## src/rtl/pipe_pkg.sv

```systemverilog
// ============================================================================
// Module : pipe_pkg
// Brief  : Shared state encoding and count width for the skid register.
// Rev    : 1.0
// ============================================================================
`default_nettype none

package pipe_pkg;

  localparam int COUNT_W = 2;

  typedef enum logic [1:0] {
    EMPTY = 2'd0,
    ONE   = 2'd1,
    TWO   = 2'd2
  } state_t;

  function automatic logic [COUNT_W-1:0] state_count(input state_t s);
    case (s)
      ONE:     state_count = 2'd1;
      TWO:     state_count = 2'd2;
      default: state_count = 2'd0;
    endcase
  endfunction

endpackage

`default_nettype wire

```

## src/rtl/pipe_data_reg.sv

```systemverilog
// ============================================================================
// Module : pipe_data_reg
// Brief  : Enable-loaded data register with async reset and sync clear.
// Rev    : 1.0
// ============================================================================
`default_nettype none

module pipe_data_reg #(
  parameter int                   DATA_SIZE     = 32,
  parameter logic [DATA_SIZE-1:0] INITIAL_VALUE = '0
) (
  input  logic                 clk,
  input  logic                 reset,
  input  logic                 clear_i,
  input  logic                 load_i,
  input  logic [DATA_SIZE-1:0] d_i,
  output logic [DATA_SIZE-1:0] q_o
);

  logic [DATA_SIZE-1:0] data_q;

  always_ff @(posedge clk or posedge reset) begin
    if (reset) begin
      data_q <= INITIAL_VALUE;
    end else if (clear_i) begin
      data_q <= INITIAL_VALUE;
    end else if (load_i) begin
      data_q <= d_i;
    end
  end

  assign q_o = data_q;

endmodule

`default_nettype wire

```

## src/rtl/pipe_skid_register.sv

```systemverilog
// ============================================================================
// Module : pipe_skid_register
// Brief  : Two-entry valid/ready skid stage with fully registered outputs.
// Rev    : 1.0
// ============================================================================
`default_nettype none

module pipe_skid_register
  import pipe_pkg::*;
#(
  parameter int                   DATA_SIZE     = 32,
  parameter logic [DATA_SIZE-1:0] INITIAL_VALUE = '0
) (
  input  logic                 clk,
  input  logic                 reset,
  input  logic                 flush,
  input  logic                 in_valid,
  output logic                 in_ready,
  input  logic [DATA_SIZE-1:0] in_data,
  output logic                 out_valid,
  input  logic                 out_ready,
  output logic [DATA_SIZE-1:0] out_data,
  output logic [COUNT_W-1:0]   count
);

  state_t               state_q, state_d;
  logic                 in_ready_q;
  logic                 out_valid_q;
  logic [COUNT_W-1:0]   count_q;

  logic                 in_xfer;
  logic                 out_xfer;
  logic                 main_load;
  logic                 skid_load;
  logic                 main_from_skid;
  logic [DATA_SIZE-1:0] main_d;
  logic [DATA_SIZE-1:0] main_q;
  logic [DATA_SIZE-1:0] skid_q;

  assign in_xfer  = in_valid && in_ready_q;
  assign out_xfer = out_valid_q && out_ready;

  always_comb begin
    state_d        = state_q;
    main_load      = 1'b0;
    skid_load      = 1'b0;
    main_from_skid = 1'b0;
    case (state_q)
      EMPTY: begin
        if (in_xfer) begin
          main_load = 1'b1;
          state_d   = ONE;
        end
      end
      ONE: begin
        if (in_xfer && out_xfer) begin
          main_load = 1'b1;
        end else if (in_xfer) begin
          skid_load = 1'b1;
          state_d   = TWO;
        end else if (out_xfer) begin
          state_d   = EMPTY;
        end
      end
      TWO: begin
        if (out_xfer) begin
          main_load      = 1'b1;
          main_from_skid = 1'b1;
          state_d        = ONE;
        end
      end
      default: state_d = EMPTY;
    endcase
    // Flush overrides everything; the data registers clear themselves.
    if (flush) begin
      state_d = EMPTY;
    end
  end

  // Status outputs are precomputed from the next state so they leave flops.
  always_ff @(posedge clk or posedge reset) begin
    if (reset) begin
      state_q     <= EMPTY;
      in_ready_q  <= 1'b1;
      out_valid_q <= 1'b0;
      count_q     <= '0;
    end else begin
      state_q     <= state_d;
      in_ready_q  <= (state_d != TWO);
      out_valid_q <= (state_d != EMPTY);
      count_q     <= state_count(state_d);
    end
  end

  assign main_d = main_from_skid ? skid_q : in_data;

  pipe_data_reg #(
    .DATA_SIZE     (DATA_SIZE),
    .INITIAL_VALUE (INITIAL_VALUE)
  ) u_main (
    .clk     (clk),
    .reset   (reset),
    .clear_i (flush),
    .load_i  (main_load),
    .d_i     (main_d),
    .q_o     (main_q)
  );

  pipe_data_reg #(
    .DATA_SIZE     (DATA_SIZE),
    .INITIAL_VALUE (INITIAL_VALUE)
  ) u_skid (
    .clk     (clk),
    .reset   (reset),
    .clear_i (flush),
    .load_i  (skid_load),
    .d_i     (in_data),
    .q_o     (skid_q)
  );

  assign in_ready  = in_ready_q;
  assign out_valid = out_valid_q;
  assign out_data  = main_q;
  assign count     = count_q;

endmodule

`default_nettype wire
```

## config.mk

```make
export PLATFORM = ihp-sg13g2
export DESIGN_NAME = pipe_skid_register
export DESIGN_NICKNAME = d
export VERILOG_FILES = /design/src/rtl/pipe_pkg.sv /design/src/rtl/pipe_data_reg.sv /design/src/rtl/pipe_skid_register.sv
export SDC_FILE = /design/constraint.sdc
export NUM_CORES = 1
export LEC_CHECK = 0
export ABC_AREA = 1
export BUFFER_PORTS_ARGS = -buffer_cell sg13g2_buf_2
export CAP_MARGIN = 10
export CORE_UTILIZATION = 55
export DETAILED_ROUTE_END_ITERATION = 10
export PLACE_DENSITY = 0.88
export SLEW_MARGIN = 20
export SYNTH_ARGS = -nofsm -noshare
export SYNTH_HDL_FRONTEND = slang
export SYNTH_SLANG_ARGS = --single-unit
```

## constraint.sdc

```tcl
create_clock -name clk -period 1.8 [get_ports clk]
set_clock_uncertainty 0.05 [all_clocks]
set_input_delay 0.18 -clock clk [delete_from_list [all_inputs] [get_ports clk]]
set_output_delay 0.18 -clock clk [all_outputs]
set_load 0.03 [all_outputs]
```

## ihp-sg13g2_excerpts/config.mk

```make
# Some lines of ihp-sg13g2/config.mk
# The design's config.mk overrides what is set with ?=.
export DONT_USE_CELLS += \
sg13g2_lgcp_1 \
sg13g2_sighold \
sg13g2_slgcp_1 \
sg13g2_dfrbp_2
export MIN_ROUTING_LAYER    ?= Metal2
export MAX_ROUTING_LAYER    ?= Metal5
```

## ihp-sg13g2_excerpts/tech.lef

```lef
# Some lines of ihp-sg13g2/lef/sg13g2_tech.lef
LAYER Metal2
  TYPE ROUTING ;
  DIRECTION VERTICAL ;
  PITCH 0.48 ;
  WIDTH 0.20 ;
END Metal2
LAYER Metal3
  TYPE ROUTING ;
  DIRECTION HORIZONTAL ;
  PITCH 0.42 ;
  WIDTH 0.20 ;
END Metal3
LAYER Metal4
  TYPE ROUTING ;
  DIRECTION VERTICAL ;
  PITCH 0.48 ;
  WIDTH 0.20 ;
END Metal4
LAYER Metal5
  TYPE ROUTING ;
  DIRECTION HORIZONTAL ;
  PITCH 0.42 ;
  WIDTH 0.20 ;
END Metal5
# Some lines of ihp-sg13g2/lef/sg13g2_stdcell.lef
SITE CoreSite
  CLASS CORE ;
  SIZE 0.48 BY 3.78 ;
END CoreSite
```

## ihp-sg13g2_excerpts/setRC.tcl

```tcl
# Some lines of ihp-sg13g2/setRC.tcl
# Resistance in kohm and capacitance in pF, per um of wire. Final timing uses extracted values instead.
set_layer_rc -layer Metal2 -resistance 2.53519E-03 -capacitance 1.69121E-04
set_layer_rc -layer Metal3 -resistance 1.54329E-03 -capacitance 1.82832E-04
set_layer_rc -layer Metal4 -resistance 6.31424E-04 -capacitance 1.66454E-04
set_layer_rc -layer Metal5 -resistance 6.84051E-04 -capacitance 8.57431E-05
set_wire_rc -signal -resistance 2.07259E-03 -capacitance 1.73072E-04
set_wire_rc -clock -resistance 2.48603E-03 -capacitance 1.44812E-04
```

## ihp-sg13g2_excerpts/cells.lib

```liberty
/* Excerpt of the cell library that the flow read, with its values unchanged. Cells: for some kinds
   of gate, the type with the most instances after synthesis of the first run. It also covers part
   of the worst setup path after synthesis of the first run. Some of that path's arcs have their
   delay table, with only the index points near the path's slews and loads. Further tables are
   examples, with their first few index points only. Other cells, attributes and tables are omitted.
   */
/* ihp-sg13g2/lib/sg13g2_stdcell_typ_1p20V_25C.lib */
library (sg13g2_stdcell_typ_1p20V_25C) {
  delay_model : table_lookup;
  capacitive_load_unit (1,pf);
  leakage_power_unit : "1pW";
  time_unit : "1ns";
  voltage_unit : "1V";
  nom_temperature : 25;
  nom_voltage : 1.2;
  operating_conditions (sg13g2_stdcell_typ_1p20V_25C) {
    process : 1;
    temperature : 25;
    voltage : 1.2;
  }
  power_lut_template (POWER_7x7ds1) {
    variable_1 : input_transition_time;
    variable_2 : total_output_net_capacitance;
  }
  lu_table_template (TIMING_DELAY_7x7ds1) {
    variable_1 : input_net_transition;
    variable_2 : total_output_net_capacitance;
  }
  power_lut_template (passive_POWER_7x1ds1) {
    variable_1 : input_transition_time;
  }
  cell (sg13g2_buf_8) {
    area : 23.5872;
    pin (X) {
      direction : "output";
      function : "A";
      max_capacitance : 2.4;
      timing () {
        related_pin : "A";
        timing_sense : positive_unate;
        timing_type : combinational;
        cell_fall (TIMING_DELAY_7x7ds1) {
          index_1 ("0.0186, 0.0966");
          index_2 ("0.001, 0.1872");
          values ( \
            "0.0630408, 0.128584", \
            "0.100198, 0.166951" \
          );
        }
      }
    }
    pin (A) {
      direction : "input";
      capacitance : 0.00856578;
      rise_capacitance : 0.00870885;
      fall_capacitance : 0.00842272;
    }
  }
  cell (sg13g2_dfrbpq_1) {
    area : 48.9888;
    cell_leakage_power : 510.516;
    pin (Q) {
      direction : "output";
      function : "IQ";
      max_capacitance : 0.3;
      timing () {
        related_pin : "CLK";
        timing_sense : non_unate;
        timing_type : rising_edge;
        cell_rise (TIMING_DELAY_7x7ds1) {
          index_1 ("0.0186, 0.0966");
          index_2 ("0.039, 0.0648");
          values ( \
            "0.264872, 0.336742", \
            "0.303134, 0.374646" \
          );
        }
      }
    }
    pin (CLK) {
      direction : "input";
      capacitance : 0.00276968;
      rise_capacitance : 0.00296935;
      fall_capacitance : 0.00253673;
      internal_power () {
        rise_power (passive_POWER_7x1ds1) {
          index_1 ("0.0186, 0.0966, 0.174");
          values ( \
            "0.0110468, 0.0106605, 0.0106869" \
          );
        }
      }
    }
    pin (D) {
      direction : "input";
      capacitance : 0.00141962;
      rise_capacitance : 0.00140953;
      fall_capacitance : 0.00142972;
    }
    pin (RESET_B) {
      direction : "input";
      capacitance : 0.00508666;
      rise_capacitance : 0.00509659;
      fall_capacitance : 0.00507838;
    }
    ff (IQ,IQN) {
      clear : "RESET_B'";
      clocked_on : "CLK";
      next_state : "D";
    }
  }
  cell (sg13g2_inv_1) {
    area : 5.4432;
    cell_leakage_power : 63.0032;
    pin (Y) {
      direction : "output";
      function : "!(A)";
      max_capacitance : 0.3;
    }
    pin (A) {
      direction : "input";
      capacitance : 0.00286745;
      rise_capacitance : 0.0029192;
      fall_capacitance : 0.00281571;
    }
  }
  cell (sg13g2_inv_2) {
    area : 7.2576;
    pin (Y) {
      direction : "output";
      function : "!(A)";
      max_capacitance : 0.6;
      timing () {
        related_pin : "A";
        timing_sense : negative_unate;
        timing_type : combinational;
        cell_fall (TIMING_DELAY_7x7ds1) {
          index_1 ("0.0966, 0.174, 0.3294");
          index_2 ("0.001, 0.0468");
          values ( \
            "0.0342181, 0.117249", \
            "0.0429622, 0.15119", \
            "0.0539328, 0.201876" \
          );
        }
      }
    }
    pin (A) {
      direction : "input";
      capacitance : 0.00567488;
      rise_capacitance : 0.0057764;
      fall_capacitance : 0.00557335;
    }
  }
  cell (sg13g2_nand2_1) {
    area : 7.2576;
    cell_leakage_power : 81.2456;
    pin (Y) {
      direction : "output";
      function : "!(A*B)";
      max_capacitance : 0.3;
      internal_power () {
        related_pin : "B";
        rise_power (POWER_7x7ds1) {
          index_1 ("0.0186, 0.0966");
          index_2 ("0.001, 0.0234, 0.039");
          values ( \
            "0.00191815, 0.00206323, 0.00203896", \
            "0.00176814, 0.00192937, 0.00193448" \
          );
        }
      }
    }
    pin (A) {
      direction : "input";
      capacitance : 0.00288593;
      rise_capacitance : 0.00292764;
      fall_capacitance : 0.00284422;
    }
    pin (B) {
      direction : "input";
      capacitance : 0.00297812;
      rise_capacitance : 0.00309603;
      fall_capacitance : 0.0028602;
    }
  }
  cell (sg13g2_nand3_1) {
    area : 9.072;
    pin (Y) {
      direction : "output";
      function : "!(A*B*C)";
      max_capacitance : 0.3;
      timing () {
        related_pin : "A";
        timing_sense : negative_unate;
        timing_type : combinational;
        cell_fall (TIMING_DELAY_7x7ds1) {
          index_1 ("0.0186, 0.0966");
          index_2 ("0.001, 0.0234");
          values ( \
            "0.0439296, 0.180243", \
            "0.0694206, 0.217081" \
          );
        }
      }
    }
    pin (A) {
      direction : "input";
      capacitance : 0.00287977;
      rise_capacitance : 0.00291574;
      fall_capacitance : 0.0028438;
    }
    pin (B) {
      direction : "input";
      capacitance : 0.00300949;
      rise_capacitance : 0.00311491;
      fall_capacitance : 0.00290407;
    }
    pin (C) {
      direction : "input";
      capacitance : 0.00297917;
      rise_capacitance : 0.00310025;
      fall_capacitance : 0.00285809;
    }
  }
  cell (sg13g2_nor2_2) {
    area : 10.8864;
    pin (Y) {
      direction : "output";
      function : "!(A+B)";
      max_capacitance : 0.3;
      timing () {
        related_pin : "B";
        timing_sense : negative_unate;
        timing_type : combinational;
        cell_rise (TIMING_DELAY_7x7ds1) {
          index_1 ("0.0186, 0.0966");
          index_2 ("0.001, 0.0234");
          values ( \
            "0.0310609, 0.0993172", \
            "0.0515849, 0.133242" \
          );
        }
      }
    }
    pin (A) {
      direction : "input";
      capacitance : 0.00580332;
      rise_capacitance : 0.0057576;
      fall_capacitance : 0.00584904;
    }
    pin (B) {
      direction : "input";
      capacitance : 0.00560432;
      rise_capacitance : 0.00575112;
      fall_capacitance : 0.00545751;
    }
  }
  cell (sg13g2_o21ai_1) {
    area : 9.072;
    cell_leakage_power : 126.64;
    pin (Y) {
      direction : "output";
      function : "!((A1+A2)*B1)";
      max_capacitance : 0.3;
    }
    pin (A1) {
      direction : "input";
      capacitance : 0.00337155;
      rise_capacitance : 0.00346418;
      fall_capacitance : 0.00327892;
    }
    pin (A2) {
      direction : "input";
      capacitance : 0.0033406;
      rise_capacitance : 0.00352754;
      fall_capacitance : 0.00315366;
    }
    pin (B1) {
      direction : "input";
      capacitance : 0.00320963;
      rise_capacitance : 0.00329962;
      fall_capacitance : 0.00311964;
    }
  }
}
```

Use of the excerpt's cells after synthesis of the first run
cells by type
  cell type                     count  area (µm²)
  nand2_1                       118    856.4
  dfrbpq_1                      68     3331.2
  inv_1                         37     201.4
  nand3_1                       35     317.5
  o21ai_1                       33     299.4
  buf_8                         11     259.5
  nor2_2                        6      65.3
  inv_2                         3      21.8
  types not in the excerpt (9)  103    1112.2
  all cells                     414    6464.7

Worst setup path after synthesis of the first run, arc by arc
No wires, ideal clock.

start of the path
  kind = reg2reg
  clock arrival at the launching flip-flop = 0.0000 ns

arcs
  cell type  arc       edges         input transition (ns)  output load (pF)  cell delay (ns)  output arrival (ns)
  dfrbpq_1   CLK -> Q  rise -> rise  0.0000                 0.0509            0.2889           0.2889
  inv_2      A -> Y    rise -> fall  0.2132                 0.0109            0.0714           0.3603
  nor2_2     B -> Y    fall -> rise  0.0529                 0.0089            0.0661           0.4264
  nand2_2    B -> Y    rise -> fall  0.0665                 0.0139            0.0785           0.5049
  buf_8      A -> X    fall -> fall  0.0569                 0.0346            0.0932           0.5981
  buf_8      A -> X    fall -> fall  0.0296                 0.0285            0.0780           0.6762
  nand3_1    A -> Y    fall -> rise  0.0266                 0.0029            0.0337           0.7098
  nand3_1    A -> Y    rise -> fall  0.0422                 0.0057            0.0811           0.7909
  nand2b_1   B -> Y    fall -> rise  0.0772                 0.0014            0.0473           0.8382

at the end point
  arrival time = 0.8382 ns
  required time = 1.6302 ns
  setup slack = 0.7920 ns

==> run metrics, run 1 <==
status finished with violations; failing checks max-fanout violations; Area Growth Syn to Fin 24.31%; routed wl Metal4 between 600 and 700 um; most frequent cells in the layout nand2_1 (118), buf_2 (75), dfrbpq_1 (68); Worst Path Max Fanout 8; vias in the first global route between 3000 and 4000; Skew-Pair Late Insertion Delay around 340 ps; syn nets about 450; Final HPWL DP 9867 um; routed wire length per instance ~23 um; HP Class primary input to flip-flop; synthesized area roughly 6500 um^2; library cells used by synthesis 17; Worst EP arrival 1540 ps; Via density approximately 5.7; max-fanout violation count 1; via count 3261; clk slew on worst S/H paths 30 ps; Total GRT Usage 0.09047; Ports 73; htree depth 4; synth warn 1; buffer depth of the longest clock path 2; TritonCTS Buffers 17; Post-CTS Setup Bufs 0; Mapped Cells slightly above 400; num rows 28; final hold viol count 0; first-pass GRT wire length 20790 um; final core utilization 0.7030; worst-case headroom to the max-slew limit 0.9071; initial antenna violation count 0; GR Util Metal2 0.2330; fmax 0.7266 GHz; post-synthesis sequential area ratio 0.5153; busiest grt layer Metal2; Post-route DRC 0; Antenna Violating Nets Remaining 0; Well Taps 0; GR Overflow Total 0; CTS tree done; commonest non-fill, non-tap cell in the layout nand2_1; IO buf count 72; GR Util Metal4 0.004542; worst hold slack a little under 90 ps; WL Metal2 6909 um; PwrDens 473.6 nW/um^2; fin nets about 600; number of max-cap violations 0; setup TNS 0 ps; maximum VDD drop 6.057 mV; Data required, critical path 1960 ps; Metal3 usage 0.1360; Die ar. 20570 um^2; DRT Wirelength 13030 um; CTS root buf buf_4; post-cts sizing count 0; 1st-pass router iterations 4; Initial Utilization 0.5656; syn_area_per_cell 15.62 um^2; Critical Path Sink Type flip-flop; reg2reg setup slack 420 ps; layout cell share with drive strength beyond 1 0.2627; die extent in y between 100 and 150 um; WL Metal3 5495 um; period utilization 0.7646; flops & latches, synth a little under 70; Tightest Pin Transition ~230 ps; RSZ-0062 raised after global routing no; number of fill cells in the layout 525; Leak 271.5 nW; fin crit period 1376 ps; Crit Path Category flip-flop to flip-flop; Antenna diodes 0; Final setup viols 0; core area 11430 um^2; clock tree sinks 68; RePlAce Congestion 0.5042; Slew Viols, Final 0; Initial DRC Count 202; largest net degree at the start of global routing 17; nature of the critical path startpoint flip-flop; Die W 143.4 um
worst max-delay path, stage by stage (launching register included):
cell      delay [ps]
dfrbpq_1         230
inv_2             60
nor2_2            40
nand2_2           90
buf_1            170
buf_1            160
buf_1            170
nand2_1           80
nand2_1           60
nand3_1          100
nand2_1           50
cells by family after synthesis:
group | after synthesis | synth area share
AOI/OAI and AO/OA | 33 | 0.04631
buffers and inverters | 69 | 0.1044
DFF | 68 | 0.5153
and+or+nand+nor | 244 | 0.3340
final timing paths:
| kind | startpoint | end | cells past startpoint |
|---|---|---|---|
| setup / recovery | count[1] | u_main.q_o[14] | 10 |
| hold reg to reg | u_skid.q_o[18] | u_skid.q_o[18] | 2 |
| min in group asynchronous | reset | u_skid.q_o[24] | 2 |
| setup reg to reg | count[1] | u_main.q_o[14] | 10 |
| max in group asynchronous | reset | u_main.q_o[19] | 4 |
| hold / removal | flush | u_skid.q_o[28] | 4 |
metrics by stage:
| stage | cells | power [mW] | area [um^2] | setup slack [ps] |
|---|---|---|---|---|
| 2_1_floorplan | 414 | 2.530 | 6465 | 174.5 |
| 3_3_place_gp | 510 | 2.649 | 7056 | 472.3 |
| 3_5_place_dp | 510 | 2.661 | 7056 | 436.8 |
| 4_1_cts | 570 | 3.819 | 8020 | 452.8 |
| 5_1_grt | 571 | 3.937 | 8036 | 326.4 |
| 6_report | 571 | 3.806 | 8036 | 423.7 |
per-layer routing:
layer | share of wire | vias to the layer above
Metal1 | - | 1693
Metal2 | 0.53 | 1471
Metal3 | 0.42 | 97
Metal4 | 0.048 | 0
Metal5 | 0 | -
power by group:
| part | total [mW] | internal, mW | switching (mW) |
|---|---|---|---|
| combinational | 0.446 | 0.170 | 0.276 |
| clock | 1.12 | 0.690 | 0.429 |
| sequential | 2.24 | 2.19 | 0.0500 |
| total | 3.81 | 3.05 | 0.755 |
sequential cells by signal, summed over array words and instances (netlist names):
name	cells
count	2
in_ready	1
out_valid	1
u_main.q_o	32
u_skid.q_o	32
layout make-up:
cell class / instances / area (um^2) / area share
clock buffers: 17 / 391.9 / 0.04877
clock inverters: 12 / 65.32 / 0.008128
inverters: 40 / 223.2 / 0.02777
multi-input cells: 277 / 2459 / 0.3059
flip-flops and latches: 68 / 3331 / 0.4145
repair buffers: 157 / 1566 / 0.1949
Yosys cell counts, drive strengths merged:
cell type	instances	area, um^2
nand2	166	1379
nand3	35	317.5
nor2	8	79.83
nand2b	1	9.072
dfrbpq	68	3331
nor3	2	25.40
inv	40	223.2
nand4	32	348.4
o21ai	33	299.4
buf	29	451.8
repair_timing:
action / CTS / global route
endpoints found under the setup margin: 0 / 0
hold buffers: 31 / 1
hold endpoints to repair: 31 / 1
Note: power is estimated with default switching activity, not from simulation.
==> inputs of run 2 (changes only) <==
--- a/config.mk
+++ b/config.mk
@@ -5,12 +5,12 @@
 export SDC_FILE = /design/constraint.sdc
 export NUM_CORES = 1
 export LEC_CHECK = 0
-export ABC_AREA = 1
+export ABC_AREA = 0
 export BUFFER_PORTS_ARGS = -buffer_cell sg13g2_buf_2
 export CAP_MARGIN = 10
-export CORE_UTILIZATION = 55
+export CORE_UTILIZATION = 51
 export DETAILED_ROUTE_END_ITERATION = 10
-export PLACE_DENSITY = 0.88
+export PLACE_DENSITY = 0.85
 export SLEW_MARGIN = 20
 export SYNTH_ARGS = -nofsm -noshare
 export SYNTH_HDL_FRONTEND = slang
==> constraint.sdc (replaced) <==
create_clock -name clk -period 1.14 [get_ports clk]
set_clock_uncertainty 0.05 [all_clocks]
set_input_delay 0.114 -clock clk [delete_from_list [all_inputs] [get_ports clk]]
set_output_delay 0.114 -clock clk [all_outputs]
set_load 0.03 [all_outputs]
==> run 2 against run 1 <==
Net effect:
- the flow finishes with violations (max-fanout violations, negative setup slack)
- area after synthesis up 5.6%
- combinational power rose to 2.7 times the previous value
- clock power grew 63%
- clock-buffer cell count grew 3
- sequential share of layout area decreased by 5.6 points
- die area rose by 10%
- design area grew 16%
- critical path type unchanged
==> run metrics, run 2 <==
status finished with violations; failing checks max-fanout violations, negative setup slack; Antenna diodes 0; synthesized area around 6800 um^2; Crit Path Category flip-flop to flip-flop; post-synth top area cell dfrbpq_1; final hold viol count 0; layout cell share with drive strength beyond 1 0.3376; commonest non-fill, non-tap cell in the layout buf_2; reg2reg setup slack -20 ps; num rows 30; CTS tree done; Leak roughly 310 nW; Initial DRC Count 351; HP Class primary input to flip-flop; post-synthesis sequential area ratio 0.4880; Initial Utilization 0.5225; Ports 73; routed wl Metal4 813 um; Mapped Cells 424; WL Metal2 approximately 8600 um; launch point of the worst reg-to-reg path count[1]; Area Growth Syn to Fin 36.39%; CP Capture Point u_main.q_o[10]; Die ar. 22710 um^2; Well Taps 0; Total GRT Usage 0.09294; most frequent cells in the layout buf_2 (93), inv_1 (80), dfrbpq_1 (65); worst hold slack about 61 ps; fin crit period about 1200 ps; syn nets 461; top post-synthesis cells by area dfrbpq_1 (49%), a221oi_1 (6.8%), a21oi_2 (6.4%); Data required, critical path 1300 ps; Antenna Violating Nets Remaining 0; IO buf count 72; Worst setup startpoint count[1]; maximum VDD drop 17.31 mV; number of max-cap violations 0; flops & latches, synth 68; core area 13060 um^2; Worst EP arrival about 1300 ps; RSZ-0062 raised after global routing yes; initial antenna violation count 0; period utilization 1.013; clk slew on worst S/H paths 30 ps; Final HPWL DP 10680 um; syn_area_per_cell approximately 16 um^2; TritonCTS Buffers 17; Tightest Pin Transition 227.3 ps; largest net degree at the start of global routing 17; 1st-pass router iterations 5; max-fanout violation count 1; fin nets 649; CTS root buf buf_4; routed wire length per instance approximately 25 um; Commonest cells post-synth inv_1 (69), dfrbpq_1 (68), a21oi_1 (37), nand2_1 (37), nor3_1 (33); RePlAce Congestion 0.4951; post-route setup slack -15.20 ps; worst r2r path cells 7; Final setup viols 1; Via density 6.070; hold path depth 4; Die W 150.7 um; dpl cell area 7953 um^2; GR Overflow Total 0; clock tree sinks 68; Critical Path Sink Type flip-flop; Worst Path Max Fanout 7; die extent in y 150.7 um; number of fill cells in the layout 588; Post-route DRC 0; worst-case headroom to the max-slew limit 0.9093; vias in the first global route 3715; Skew-Pair Late Insertion Delay ~330 ps; terminus of the critical flop-to-flop path u_main.q_o[10]; WL Metal3 around 6300 um; fmax 0.8656 GHz; cell with the most instances after synthesis inv_1; area of the multi-input gates 2742 um^2; Slew Viols, Final 0; synth warn 1; via count approximately 3800; top-area cell type share of the netlist area 0.4880; PwrDens 705.7 nW/um^2; Synth Flop Type dfrbpq_1; DRT Wirelength roughly 16000 um; nature of the critical path startpoint flip-flop; first-pass GRT wire length 23890 um; Design Area, Final about 9300 um^2; htree depth 4; buffer depth of the longest clock path 2; library cells used by synthesis 24; Register Area 3337 um^2
-- run 2: area by class of cell --
cell class                 instances  share of cell area
inverter                          69             0.04054
multi-input combinational        246              0.2945
clock buffer                      20             0.04444
clock inverter                    12            0.007016
timing repair buffer             210              0.2551
sequential                        68              0.3584
-- run 2: worst max-delay path, cell delays in order, from the launching register on --
cell      delay (ps)
dfrbpq_2         190
nor2b_2          140
a22oi_1          100
buf_2            120
buf_8             90
buf_8             70
a221oi_1         180
nor3_1            80
-- run 2: timing repair --
action | 4_1_cts | 5_1_grt
hold buffers | 34 | 0
setup buffers | 2 | 17
pin swaps | 2 | 11
gates resized for setup | 2 | 31
endpoints found under the setup margin | 31 | 44
endpoints found under the hold margin | 61 | 0
-- run 2: cell families after synthesis --
| logic type | count (synthesis) | synth area share |
|---|---|---|
| AO/OA/AOI/OAI | 103 | 0.1866 |
| buffers and inverters | 110 | 0.1172 |
| flip-flops | 68 | 0.4880 |
| AND/OR/NAND/NOR | 143 | 0.2081 |
-- run 2: report_power, final --
| part | switching (mW) | total (mW) | internal (mW) |
|---|---|---|---|
| combinational | 0.642 | 1.19 | 0.548 |
| clock | 0.699 | 1.82 | 1.12 |
| sequential | 0.0730 | 3.56 | 3.49 |
| total | 1.41 | 6.57 | 5.16 |
-- run 2: through the flow --
stage               worst slack (ps)    util  setup TNS (ps)  power [mW]  instances
floorplan                    -0.9812       -         -0.9812       4.228        424
global placement               19.64  0.6088               0       4.581        540
detailed placement            -72.00  0.6088          -940.5       4.611        540
CTS                           -7.911  0.6894          -7.911       6.498        608
global route                  -51.89  0.7126          -651.2       6.811        625
finish                        -15.20  0.7126          -15.20       6.570        625
-- run 2: how the worst min path moves through the flow --
stage / startpoint / endpoint / slack [ps]
floorplan: in_data[10] / u_skid.q_o[10] / 160
global placement: in_data[10] / u_skid.q_o[10] / 240
detailed placement: in_data[10] / u_skid.q_o[10] / 240
CTS: out_ready / in_ready / 20
global route: out_ready / in_ready / 40
finish: out_ready / in_ready / 60
-- run 2: routing by layer --
layer	part of all wire	track usage	vias up
Metal5	0	0	-
Metal4	0.052	0.001631	0
Metal3	0.40	0.1361	141
Metal2	0.55	0.2468	1774
Metal1	-	-	1879
==> inputs of run 3 (changes only) <==
--- a/config.mk
+++ b/config.mk
@@ -8,9 +8,9 @@
 export ABC_AREA = 0
 export BUFFER_PORTS_ARGS = -buffer_cell sg13g2_buf_2
 export CAP_MARGIN = 10
-export CORE_UTILIZATION = 51
+export CORE_UTILIZATION = 45
 export DETAILED_ROUTE_END_ITERATION = 10
-export PLACE_DENSITY = 0.85
+export PLACE_DENSITY = 0.77
 export SLEW_MARGIN = 20
 export SYNTH_ARGS = -nofsm -noshare
 export SYNTH_HDL_FRONTEND = slang
==> constraint.sdc (replaced) <==
create_clock -name clk -period 1.14 [get_ports clk]
set_clock_uncertainty 0.05 [all_clocks]
set_input_delay 0.228 -clock clk [delete_from_list [all_inputs] [get_ports clk]]
set_output_delay 0.228 -clock clk [all_outputs]
set_load 0.03 [all_outputs]
==> run 3 against run 2 <==
Net effect:
- the run still ends with max-fanout violations, negative setup slack unresolved
- clock power about the same
- sequential power about the same
- maximum frequency fell by 4.3%
- critical endpoint is now u_main.q_o[15]
==> run metrics, run 3 (synthesis gave the netlist of run 2 again) <==
status finished with violations; failing checks max-fanout violations, negative setup slack; vias in the first global route 3482; Data required, critical path 1300 ps; CTS root buf buf_4; die extent in y between 150 and 200 um; Antenna Violating Nets Remaining 0; Worst EP arrival 1360 ps; Via density between 5 and 6; CTS tree done; Tightest Pin Transition 218.2 ps; routed wire length per instance 25.78 um; max-fanout violation count 1; Initial DRC Count 282; Design Area, Final 8954 um^2; layout cell share with drive strength beyond 1 0.3915; number of fill cells in the layout 782; GR Overflow Total 0; worst hold slack 21.49 ps; first-pass GRT wire length 22540 um; maximum VDD drop 10.91 mV; 1st-pass router iterations 4; Final HPWL DP 11030 um; Well Taps 0; core area 14860 um^2; Initial Utilization 0.4592; clk slew on worst S/H paths 40 ps; commonest non-fill, non-tap cell in the layout buf_2; Worst Path Max Fanout 7; reg2reg setup slack -70 ps; initial antenna violation count 0; launch point of the worst reg-to-reg path count[1]; TritonCTS Buffers 17; DRT Wirelength approximately 15000 um; Leak about 440 nW; nature of the critical path startpoint flip-flop; most frequent cells in the layout buf_2 (100), inv_1 (79), dfrbpq_1 (65); RSZ-0062 raised after global routing yes; post-route setup slack -66.68 ps; Antenna diodes 0; RePlAce Congestion 0.5084; Critical Path Sink Type flip-flop; Ports 73; fin nets roughly 610; dpl cell area 8098 um^2; Final setup viols 3; Worst setup startpoint count[1]; period utilization 1.058; number of max-cap violations 0; largest net degree at the start of global routing 17; num rows 32; hold path depth 3; CP Capture Point u_main.q_o[15]; htree depth 4; Post-route DRC 0; Die W 158.2 um; terminus of the critical flop-to-flop path u_main.q_o[15]; Slew Viols, Final 0; worst-case headroom to the max-slew limit 0.9130; fin crit period ~1200 ps; Total GRT Usage 0.08017; Skew-Pair Late Insertion Delay between 300 and 400 ps; Crit Path Category flip-flop to flip-flop; fmax a little over 0.8 GHz; IO buf count a little over 70; via count 3466; Area Growth Syn to Fin 31.18%; final hold viol count 0; HP Class primary input to flip-flop; worst r2r path cells 7; Die ar. 25010 um^2; PwrDens 730.9 nW/um^2; buffer depth of the longest clock path 2; clock tree sinks slightly below 70
==> run 3: how the worst min path moves through the flow <==
stage | startpoint | to | slack, ps
floorplan | u_skid.q_o[30] | u_skid.q_o[30] | 230
finish | in_data[9] | u_skid.q_o[9] | 20
global route | in_data[14] | u_skid.q_o[14] | -7
CTS | in_data[2] | u_skid.q_o[2] | 0.7
detailed placement | u_skid.q_o[18] | u_skid.q_o[18] | 250
global placement | u_skid.q_o[31] | u_skid.q_o[31] | 240
==> run 3: worst max-delay path, stage by stage, from the launching register on <==
cell and delay, ps:
dfrbpq_2 210, nor2b_2 150, a22oi_1 100, buf_2 100, buf_8 90, buf_8 80
a221oi_1 210, nor3_2 90
==> run 3: power by group <==
part / switching (mW) / total [mW] / internal, mW
Clock: 0.708 / 1.83 / 1.12
Combinational: 0.626 / 1.15 / 0.526
Sequential: 0.0756 / 3.57 / 3.49
Total: 1.41 / 6.54 / 5.13
==> run 3: per-layer routing <==
| metal | routed length, um | vias to the layer above | GRT usage |
|---|---|---|---|
| Metal1 | - | 1790 | - |
| Metal2 | 8161 | 1569 | 0.2005 |
| Metal3 | 6460 | 107 | 0.1279 |
| Metal4 | 462 | 0 | 0.0001833 |
| Metal5 | 0 | - | 0 |
==> run 3: final cells by class <==
type / instances / area [um^2] / share of cell area
inverter: 69 / 379.2 / 0.04235
clock inverter: 12 / 65.32 / 0.007295
multi-input combinational: 246 / 2742 / 0.3062
clock buffer: 20 / 413.7 / 0.04620
sequential: 68 / 3337 / 0.3726
timing repair buffer: 170 / 2018 / 0.2253
==> run 3: repair_timing <==
action	4_1_cts	5_1_grt
setup buffers	0	9
endpoints found under the hold margin	0	4
endpoints found under the setup margin	8	60
pin swaps	0	9
hold buffers	0	4
resized for setup	1	29
==> run 3: stage by stage <==
| step | std cells | utilization | setup WS (ps) | total power [mW] | TNS [ps] |
|---|---|---|---|---|---|
| 6_report | 585 | 0.6024 | -66.68 | 6.545 | -92.52 |
| 5_1_grt | 585 | 0.6024 | -113.8 | 6.793 | -899.9 |
| 4_1_cts | 572 | 0.5771 | -11.27 | 6.470 | -11.27 |
| 3_5_place_dp | 540 | 0.5448 | -64.40 | 4.640 | -1050 |
| 3_3_place_gp | 540 | 0.5448 | -12.08 | 4.609 | -134.9 |
| 2_1_floorplan | 424 | - | -0.9812 | 4.228 | -0.9812 |
